--- src/rtl/vram_uart_dump.sv ---
// vram_uart_dump: reads rows of the character buffer through a spare RAM read
// port and streams them to a UART byte interface. Trailing blanks are trimmed,
// non-printables are shown as '.', and every row ends with CR LF.
module vram_uart_dump #(
  parameter int COLS = 80,
  parameter int ROWS = 30
) (
  input  logic        clk,
  input  logic        rst_n,
  input  logic        start,
  input  logic [4:0]  start_row,
  input  logic [5:0]  num_rows,
  output logic        rd_en,
  output logic [11:0] rd_addr,
  input  logic [7:0]  rd_data,
  output logic [7:0]  tx_data,
  output logic        tx_valid,
  input  logic        tx_ready,
  output logic        busy,
  output logic        done
);

  localparam logic [7:0] COLS_L  = 8'(COLS);
  localparam logic [5:0] ROWS_L  = 6'(ROWS);
  localparam logic [4:0] ROW_MAX = 5'(ROWS - 1);

  typedef enum logic [2:0] {
    S_IDLE, S_SCAN, S_FETCH, S_SEND, S_CR, S_LF, S_NEXT, S_DONE
  } state_t;

  state_t      state, state_nxt;
  logic [4:0]  row;
  logic [5:0]  left;
  logic [5:0]  left_init;
  logic [6:0]  col;
  logic [7:0]  last, last_nxt;
  logic [7:0]  scan_cnt;
  logic        first_p1;
  logic [7:0]  hold_p1;

  function automatic logic is_blank(input logic [7:0] c);
    return (c == 8'h00) || (c == 8'h20);
  endfunction

  function automatic logic [7:0] map_byte(input logic [7:0] c);
    if (c == 8'h00)                      return 8'h20;
    else if (c >= 8'h20 && c <= 8'h7E)   return c;
    else                                 return 8'h2E;
  endfunction

  assign left_init = (num_rows > ROWS_L) ? ROWS_L : num_rows;

  // Running position of the last non-blank column seen while scanning.
  // Data for column scan_cnt-1 arrives while scan_cnt is being held.
  always_comb begin
    last_nxt = last;
    if (state == S_SCAN && scan_cnt != 8'd0 && !is_blank(rd_data))
      last_nxt = scan_cnt;
  end

  // State register.
  always_ff @(posedge clk or negedge rst_n) begin
    if (!rst_n) state <= S_IDLE;
    else        state <= state_nxt;
  end

  // Next-state logic.
  always_comb begin
    state_nxt = state;
    case (state)
      S_IDLE:  if (start) state_nxt = (left_init == 6'd0) ? S_NEXT : S_SCAN;
      S_SCAN:  if (scan_cnt == COLS_L) state_nxt = (last_nxt == 8'd0) ? S_CR : S_FETCH;
      S_FETCH: state_nxt = S_SEND;
      S_SEND:  if (tx_ready) state_nxt = (({1'b0, col} + 8'd1) == last) ? S_CR : S_FETCH;
      S_CR:    if (tx_ready) state_nxt = S_LF;
      S_LF:    if (tx_ready) state_nxt = S_NEXT;
      // An empty request also passes through NEXT so done lands two cycles
      // after acceptance; left saturates at zero there.
      S_NEXT:  state_nxt = (left <= 6'd1) ? S_DONE : S_SCAN;
      S_DONE:  state_nxt = S_IDLE;
      default: state_nxt = S_IDLE;
    endcase
  end

  // Row, column and scan bookkeeping.
  always_ff @(posedge clk or negedge rst_n) begin
    if (!rst_n) begin
      row      <= 5'd0;
      left     <= 6'd0;
      col      <= 7'd0;
      last     <= 8'd0;
      scan_cnt <= 8'd0;
      first_p1 <= 1'b0;
    end else begin
      case (state)
        S_IDLE: if (start) begin
          row      <= start_row;
          left     <= left_init;
          scan_cnt <= 8'd0;
          last     <= 8'd0;
        end
        S_SCAN: begin
          scan_cnt <= scan_cnt + 8'd1;
          last     <= last_nxt;
          if (scan_cnt == COLS_L) col <= 7'd0;
        end
        S_FETCH: first_p1 <= 1'b1;
        S_SEND: begin
          first_p1 <= 1'b0;
          if (tx_ready) col <= col + 7'd1;
        end
        S_NEXT: begin
          left     <= (left == 6'd0) ? 6'd0 : left - 6'd1;
          row      <= (row == ROW_MAX) ? 5'd0 : row + 5'd1;
          scan_cnt <= 8'd0;
          last     <= 8'd0;
        end
        default: ;
      endcase
    end
  end

  // Capture the mapped byte on the cycle its read data returns.
  always_ff @(posedge clk) begin
    if (state == S_SEND && first_p1) hold_p1 <= map_byte(rd_data);
  end

  // Output decode from state.
  always_comb begin
    rd_en    = 1'b0;
    rd_addr  = 12'd0;
    tx_valid = 1'b0;
    tx_data  = 8'h00;
    busy     = (state != S_IDLE) && (state != S_DONE);
    done     = (state == S_DONE);
    case (state)
      S_SCAN: if (scan_cnt < COLS_L) begin
        rd_en   = 1'b1;
        rd_addr = {row, scan_cnt[6:0]};
      end
      S_FETCH: begin
        rd_en   = 1'b1;
        rd_addr = {row, col};
      end
      S_SEND: begin
        tx_valid = 1'b1;
        tx_data  = first_p1 ? map_byte(rd_data) : hold_p1;
      end
      S_CR: begin
        tx_valid = 1'b1;
        tx_data  = 8'h0D;
      end
      S_LF: begin
        tx_valid = 1'b1;
        tx_data  = 8'h0A;
      end
      default: ;
    endcase
  end

endmodule

--- config.mk ---
export PLATFORM = ihp-sg13g2
export DESIGN_NAME = vram_uart_dump
export DESIGN_NICKNAME = d
export VERILOG_FILES = /design/src/rtl/vram_uart_dump.sv
export SDC_FILE = /design/constraint.sdc
export NUM_CORES = 1
export LEC_CHECK = 0
export ABC_AREA = 1
export BUFFER_PORTS_ARGS = -buffer_cell sg13g2_buf_2
export CAP_MARGIN = 5
export CORE_ASPECT_RATIO = 1.5
export CORE_MARGIN = 20
export CORE_UTILIZATION = 40
export DETAILED_ROUTE_END_ITERATION = 10
export PLACE_DENSITY_LB_ADDON = 0.2
export REMOVE_ABC_BUFFERS = 1
export SLEW_MARGIN = 10
export SYNTH_ARGS = -nofsm -noshare
export SYNTH_HDL_FRONTEND = slang
export SYNTH_SLANG_ARGS = --single-unit
--- constraint.sdc ---
create_clock -name clk -period 1.7 [get_ports clk]
set_input_delay 0.255 -clock clk [delete_from_list [all_inputs] [get_ports clk]]
set_output_delay 0.255 -clock clk [all_outputs]
set_load 0.02 [all_outputs]
==> reports/metrics.csv, run 1 <==
metric,value,unit
Die Height,179,um
hold buffers post-CTS,0,
fmax,0.628,GHz
I/O pins,47,
Layout Skew,9.61,ps
design area,5970,um^2
DP Area,5720,um^2
Tmin final,1590,ps
pre-CTS WS,178,ps
GP Congestion,0.520,
Metal3 GRT Util,8.34,%
period utilisation layout,93.6,%
row cnt,36,
first-pass GRT wire length,17300,um
HP Class,in2reg,
CTS buffer count,9,
clock latency at the later pin of the worst-skew pair,230,ps
wire length per cell,21.7,um
"Remaining Overflow, GRT",0,
total routed wirelength,10800,um
flop and latch count out of synthesis,45,
Area Overhead vs Synth,15.8,%
synthesized area,5160,um^2
setup TNS,0,ps
actual slew at the worst max-slew pin,266,ps
vias in the first global route,2715,
Seq pwr share,47.1,%
Slew Limit Fails,0,
clock power share,9.8,%
Well Taps,0,
share of layout cells above drive strength 1,14.8,%
worst vdd ir,6.82,mV
Top Usage Layer GRT,Metal2,
post-synthesis sequential area ratio,42.8,%
Clock H-tree levels,3,
Worst EP arrival,1340,ps
Reg2Reg Capture Point,state[2],
Filler Cell Count,803,
Final WS setup,108,ps
largest net degree at the start of global routing,9,
Via density,5.77,
pwr dens,749,nW/um^2
clk sinks,45,
Metal4 GRT Util,0,%
Net Sw Frac,37.0,%
Worst Setup EP,tx_data[0],
Clock transition at path regs,50,ps
critical path class,reg2out,
DRC Markers,0,
post-detailed-route count of antenna-violating nets,0,
CP endpoint kind,output port,
r2r worst-path depth,14,
area of the die,23800,um^2
initial antenna violation count,0,
dpl hpwl,8820,um
CTS Buffer Depth,2,
Max-Cap Viols,0,
max-fanout violation count,0,
part of the power in combinational logic,43.1,%
CP startpoint,state[1],
syn avg cell area,12.4,um^2
"Req. time, crit path",1440,ps
CTS tree,done,
slew margin rel.,89.4,%
warnings from Yosys,1,
Crit Path Max Fanout,8,
PortBufs,45,
status,completed,
global routing usage on Metal2,19.1,%
Initial Utilization,41.1,%
Hold Slack,225,ps
clock root cell,buf_4,
Core ar.,12500,um^2
worst r2r src,state[0],
Sw Pwr,1.65,mW
"Hold Vio Cnt, Final",0,
n_diodes,0,
nets,522,
DRT Pass-1 Iters,4,
Yosys cell types,26,
worst reg2reg setup slack,130,ps
die width,133,um
Mapped Cells,416,
total track usage,6.48,%
DR iter-0 viols,130,
P_leak,427,nW
Via Count,2884,
Int Pwr,2.82,mW
# setup viols final,0,
Critical Path Source Type,register,
==> cell usage in the layout (no fill, tap or decap), types with 2 or more instances in the layout <==
master,instances
a21oi_1,17
a21oi_2,2
a22oi_1,5
buf_1,23
buf_2,47
buf_4,11
dfrbpq_1,44
inv_1,64
inv_2,3
nand2_1,93
nand2_2,3
nand2b_1,7
nand3_1,23
nand4_1,7
nor2_1,50
nor2_2,5
nor2b_1,2
nor3_1,6
o21ai_1,63
tiehi,7
xnor2_1,8
xor2_1,2
==> sequential cells by signal (all words and copies together), names as in the netlist <==
register,cells
last,8
scan_cnt,8
col,7
hold_p1,7
left,6
row,5
state,3
first_p1,1
==> metrics by stage <==
step | total power, mW | util [%] | std cells
final | 4.47 | 47.6 | 500
after global routing | 4.80 | 47.6 | 500
after CTS | 4.43 | 46.8 | 494
after detailed placement | 3.98 | 45.6 | 481
after global placement | 3.94 | 45.6 | 481
after floorplan | 3.32 | - | 415
==> worst min path at each step <==
stage,from,to,slack (ps),depth (start not counted)
floorplan,left[5],left[5],260,1
global placement,left[5],left[5],270,1
detailed placement,left[5],left[5],270,1
CTS,rd_data[4],hold_p1[4],220,3
global route,rd_data[4],hold_p1[4],220,3
finish,rd_data[4],hold_p1[4],230,3
==> logic make-up after synthesis <==
family / Yosys count / share of synthesized area, %
AND/OR/NAND/NOR: 199 / 30.3
other: 2 / 0.282
XOR/XNOR: 10 / 2.82
buffers and inverters: 71 / 7.81
AO/OA/AOI/OAI: 89 / 16.0
flip-flops: 45 / 42.8
==> cells in the mapped netlist <==
| library cell | count | area share, % |
|---|---|---|
| a21oi_1 | 19 | 3.3 |
| xnor2_1 | 8 | 2.3 |
| nand2b_1 | 7 | 1.2 |
| a21o_1 | 1 | 0.25 |
| nand4_1 | 7 | 1.5 |
| nand2_2 | 1 | 0.21 |
| tielo | 1 | 0.14 |
| nand3_1 | 23 | 4.0 |
| nor3_1 | 6 | 1.1 |
| and2_1 | 1 | 0.18 |
| a22oi_1 | 5 | 1.1 |
| inv_1 | 63 | 6.7 |
| dfrbpq_1 | 45 | 43 |
| nor2_1 | 52 | 7.3 |
| buf_1 | 6 | 0.84 |
| nand2_1 | 95 | 13 |
| inv_2 | 1 | 0.14 |
| tiehi | 1 | 0.14 |
| nor4_1 | 1 | 0.21 |
| a221oi_1 | 1 | 0.28 |
| xor2_1 | 2 | 0.56 |
| nor2b_2 | 1 | 0.25 |
| o21ai_1 | 63 | 11 |
| nor2b_1 | 2 | 0.35 |
| nor2_2 | 3 | 0.63 |
| buf_2 | 1 | 0.18 |
==> what timing repair did <==
item / 4_1_cts / 5_1_grt
setup endpoints to repair: 9 / 20
resized for setup: 1 / 10
setup buffers: 1 / 6
pin swaps: 1 / 2
==> metal layers <==
layer   vias to the layer above  wire, um
Metal1                     1537         -
Metal2                     1277      6510
Metal3                       70      3990
Metal4                        0       347
Metal5                        -         0
==> area by class of cell <==
type	instances	area (um^2)	area share, %
Clock buffer	9	131	2.19
Clock inverter	3	16.3	0.273
Inverter	64	354	5.93
Multi-Input combinational cell	298	2560	42.9
Sequential cell	45	2210	36.9
Tie cell	8	58.1	0.972
Timing Repair Buffer	73	646	10.8
==> power by group through the flow <==
stage               Combinational (mW)  Clock, mW  Sequential [mW]
CTS                               1.88      0.456             2.10
finish                            1.93      0.438             2.11
global route                      2.17      0.494             2.13
global placement                  1.83          0             2.11
detailed placement                1.85          0             2.12
floorplan                         1.23          0             2.09
==> critical path: stages (launching register included) <==
cell and delay (ps):
dfrbpq_1 220, inv_1 60, nor2_1 140, nand2_2 120
nor2_2 120, buf_4 150, nand3_1 120, nand3_1 80
buf_2 110
Power figures use the tool's default switching activity.
==> run 2: changes to the inputs <==
--- a/config.mk
+++ b/config.mk
@@ -9,9 +9,9 @@
 export BUFFER_PORTS_ARGS = -buffer_cell sg13g2_buf_2
 export CAP_MARGIN = 5
 export CORE_ASPECT_RATIO = 1.5
-export CORE_MARGIN = 20
 export CORE_UTILIZATION = 40
 export DETAILED_ROUTE_END_ITERATION = 10
+export GPL_TIMING_DRIVEN = 0
 export PLACE_DENSITY_LB_ADDON = 0.2
 export REMOVE_ABC_BUFFERS = 1
 export SLEW_MARGIN = 10
==> run 2 against run 1 <==
  * Via count is 1.1% higher
  * Maximum frequency is 0.66% higher
  * Sequential power hardly changed
  * First-iteration DRC count is 40% higher
  * Flip-flop and latch count stayed put
  * Register-to-register slack hardly changed
  * Die area is 6.5% lower
  * Highest routed layer is now Metal5
==> reports/metrics.csv, run 2 (synthesis gave the netlist of run 1 again) <==
metric,value,unit
DR WL Metal4,663,um
Layout Skew,4.07,ps
dpl hpwl,8560,um
share of layout cells above drive strength 1,16.2,%
Well Taps,0,
Max-Cap Viols,0,
P_leak,422,nW
DRC Markers,0,
Layout Utilization,48.2,%
Worst EP arrival,1330,ps
status,completed,
first-pass GRT wire length,17000,um
row cnt,36,
Tmin final,1580,ps
GP Congestion,0.455,
total routed wirelength,10700,um
HP Class,in2async,
# setup viols final,0,
CTS tree,done,
clock latency at the later pin of the worst-skew pair,230,ps
most frequent cells in the layout,"91 x nand2_1, 63 x inv_1, 63 x o21ai_1",
n_diodes,0,
clock root cell,buf_4,
critical path class,reg2out,
fmax,0.632,GHz
pwr dens,747,nW/um^2
Final WS setup,118,ps
Core ar.,12500,um^2
worst r2r src,state[2],
initial antenna violation count,0,
clk sinks,45,
Filler Cell Count,811,
Multi-input gate area,2570,um^2
DRT Pass-1 Iters,4,
Reg2Reg Capture Point,state[1],
DP Area,5680,um^2
DRT Metal2 WL,6070,um
Clock transition at path regs,50,ps
area of the die,22200,um^2
Tot Pwr,4.52,mW
"most common cell after layout, fill and taps aside",nand2_1,
CTS Buffer Depth,2,
CTS buffer count,9,
slew margin rel.,89.1,%
total track usage,6.77,%
routed wl Metal3,4010,um
Largest regs,"last x8, scan_cnt x8",
Via Count,2917,
Critical Path Source Type,register,
Crit Path Max Fanout,5,
Slew Limit Fails,0,
register area,2210,um^2
r2r worst-path depth,15,
Clock H-tree levels,3,
Die Height,174,um
pre-CTS WS,-107,ps
worst vdd ir,7.18,mV
post-route insts no fill,506,
DR iter-0 viols,182,
Initial Utilization,41.1,%
wire length per cell,21.2,um
Via density,5.76,
"Remaining Overflow, GRT",0,
I/O pins,47,
placed instance count,477,
largest net degree at the start of global routing,9,
actual slew at the worst max-slew pin,274,ps
die width,128,um
design area,6050,um^2
post-detailed-route count of antenna-violating nets,0,
RSZ-0062 raised after global routing,true,
Hold Slack,226,ps
"Req. time, crit path",1440,ps
vias in the first global route,2765,
nets,528,
hold buffers post-CTS,0,
worst reg2reg setup slack,130,ps
setup TNS,0,ps
CP endpoint kind,output port,
period utilisation layout,93.0,%
Area Overhead vs Synth,17.3,%
max-fanout violation count,0,
PortBufs,45,
"Hold Vio Cnt, Final",0,
-- run 2: timing repair --
item                       in CTS  in global routing
resized for setup              14                 10
hold endpoints to repair        0                  0
gates cloned                    0                  0
setup buffers                   2                 16
setup endpoints to repair      22                 25
pin swaps                       3                  5
-- run 2: where the power goes --
| group | total (mW) | switching [mW] | internal, mW |
|---|---|---|---|
| sequential | 2.11 | 0.159 | 1.95 |
| combinational | 1.97 | 1.25 | 0.718 |
| clock | 0.434 | 0.234 | 0.200 |
| total | 4.52 | 1.65 | 2.87 |
-- run 2: how the worst max path moves through the flow --
stage	cells past startpoint	startpoint	slack, ps	end
floorplan	9	state[2]	90	rd_addr[10]
detailed placement	12	state[2]	-110	rd_addr[7]
CTS	10	state[1]	5	rd_addr[4]
global route	10	col[0]	-6	state[1]
global placement	9	state[2]	-280	scan_cnt[7]
finish	10	state[2]	120	rd_addr[4]
-- run 2: routing by layer --
layer	GRT usage (%)	part of all wire, %
Metal4	0.185	6.2
Metal5	0	0.019
Metal3	9.03	37
Metal2	18.9	56
-- run 2: layout make-up --
| cell class | instances | share of cell area (%) |
|---|---|---|
| clock buffers | 9 | 2.16 |
| clock inverters | 3 | 0.270 |
| inverters | 64 | 5.94 |
| multi-input cells | 298 | 42.5 |
| flip-flops and latches | 45 | 36.5 |
| tie cells | 8 | 0.960 |
| repair buffers | 79 | 11.6 |
-- run 2: critical path, cell delays in order, from the launching register on --
cell      delay, ps
dfrbpq_2        200
nor2_2           80
inv_2            40
nor2_2          100
buf_8           100
inv_4            40
a21oi_2          70
nand2_2         100
buf_8           100
o21ai_1         120
buf_2           140
==> run 3: changes to the inputs <==
--- a/config.mk
+++ b/config.mk
@@ -13,7 +13,6 @@
 export DETAILED_ROUTE_END_ITERATION = 10
 export GPL_TIMING_DRIVEN = 0
 export PLACE_DENSITY_LB_ADDON = 0.2
-export REMOVE_ABC_BUFFERS = 1
 export SLEW_MARGIN = 10
 export SYNTH_ARGS = -nofsm -noshare
 export SYNTH_HDL_FRONTEND = slang
==> run 3 against run 2 <==
  * Hold slack better by 7.0 ps
  * Die area unchanged
  * Critical endpoint is now state[2]
  * Largest power group unchanged
  * Clock power up 3%
==> reports/metrics.csv, run 3 (synthesis gave the netlist of run 1 again) <==
metric,value,unit
Slew Limit Fails,0,
dpl hpwl,8490,um
Clock H-tree levels,3,
area of the die,22200,um^2
clock root cell,buf_4,
actual slew at the worst max-slew pin,254,ps
CTS Buffer Depth,2,
Worst EP arrival,1670,ps
Layout Utilization,48.0,%
DRT Pass-1 Iters,4,
max-fanout violation count,0,
RSZ-0062 raised after global routing,false,
CP endpoint kind,register,
DR iter-0 viols,167,
Max-Cap Viols,0,
Critical Path Source Type,register,
clock latency at the later pin of the worst-skew pair,230,ps
Tmin final,1550,ps
nets,525,
GP Congestion,0.460,
Filler Cell Count,834,
P_leak,419,nW
Largest regs,"last x8, scan_cnt x8",
slew margin rel.,89.9,%
# setup viols final,0,
first-pass GRT wire length,17100,um
"Hold Vio Cnt, Final",0,
Die Height,174,um
pre-CTS WS,-143,ps
status,completed,
slowest CP cell,dfrbpq_2,
die width,128,um
Via Count,2884,
Area Overhead vs Synth,16.7,%
critical path class,reg2reg,
largest net degree at the start of global routing,9,
post-detailed-route count of antenna-violating nets,0,
"most common cell after layout, fill and taps aside",nand2_1,
most frequent cells in the layout,"90 x nand2_1, 63 x inv_1, 63 x o21ai_1",
"Req. time, crit path",1810,ps
DRC Markers,0,
design area,6020,um^2
fmax,0.644,GHz
post-route insts no fill,503,
total track usage,6.77,%
Well Taps,0,
clk sinks,45,
most frequent CP cell,nor2_2,
n_diodes,0,
Layout Skew,8.14,ps
wire length per cell,21.2,um
Crit Path Max Fanout,7,
DP Area,5700,um^2
"slowest stage delay, CP",210,ps
initial antenna violation count,0,
HP Class,in2reg,
"Cell Chain, Critical Path","nor2_2, inv_2, nor2_2, buf_2, nor2b_2, nand2_2, a21oi_1, nand2_1, nor2_2, nand3_1, nand2_1, nor2_1, nor2_1",
Via density,5.73,
row cnt,36,
worst vdd ir,10.1,mV
vias in the first global route,2776,
CTS buffer count,9,
I/O pins,47,
Core ar.,12500,um^2
total routed wirelength,10700,um
Hold Slack,233,ps
period utilisation layout,91.4,%
PortBufs,45,
placed instance count,480,
Initial Utilization,41.1,%
share of layout cells above drive strength 1,15.9,%
Final WS setup,146,ps
"Remaining Overflow, GRT",0,
pwr dens,747,nW/um^2
Clock transition at path regs,50,ps
CTS tree,done,
run 3: per-stage QoR:
stage | TNS (ps) | power (mW)
floorplan | 0 | 3.35
global placement | 0 | 3.88
detailed placement | -747 | 3.94
CTS | 0 | 4.44
global route | 0 | 4.82
finish | 0 | 4.50
run 3: critical path, delay by kind of cell (launching register included):
kind | cells | cell delay (ps)
and+or+nand+nor | 10 | 910
DFF | 1 | 210
buffers and inverters | 2 | 170
AOI/OAI and AO/OA | 1 | 140
run 3: per-layer routing:
metal / global-route usage (%) / vias to the layer above / wire, um
Metal2: 18.6 / 1305 / 6190
Metal4: 0 / 0 / 291
Metal5: 0 / - / 0
Metal3: 9.37 / 43 / 4190
Metal1: - / 1536 / -
run 3: area by class of cell:
type                            count  area, um^2  share of cell area, %
Buffer                              6        45.4                  0.753
Timing Repair Buffer               70         631                   10.5
Sequential cell                    45        2210                   36.7
Clock inverter                      3        16.3                  0.271
Multi-Input combinational cell    298        2570                   42.7
Clock buffer                        9         131                   2.17
Tie cell                            8        58.1                  0.964
Inverter                           64         359                   5.97
run 3: path summary, 6_finish.rpt:
| kind | startpoint | cells past startpoint | endpoint | slack (ps) |
|---|---|---|---|---|
| worst max-delay path | state[1] | 13 | state[2] | 150 |
| worst min-delay path | start_row[2] | 3 | row[2] | 230 |
| worst max register to register | state[1] | 13 | state[2] | 150 |
| worst min register to register | left[5] | 1 | left[5] | 280 |
| max in group asynchronous | rst_n | 4 | left[5] | 730 |
| min in group asynchronous | rst_n | 2 | state[0] | 360 |
run 3: power breakdown:
part	internal, mW	switching [mW]
Sequential	1.95	0.172
Clock	0.200	0.245
Combinational	0.698	1.23
run 3: repair_timing:
item / CTS / global route
pin swaps: 3 / 6
hold endpoints to repair: 0 / 0
endpoints found under the setup margin: 16 / 26
setup buffers: 2 / 10
resized for setup: 11 / 13
gates cloned: 0 / 0
hold buffers: 0 / 0
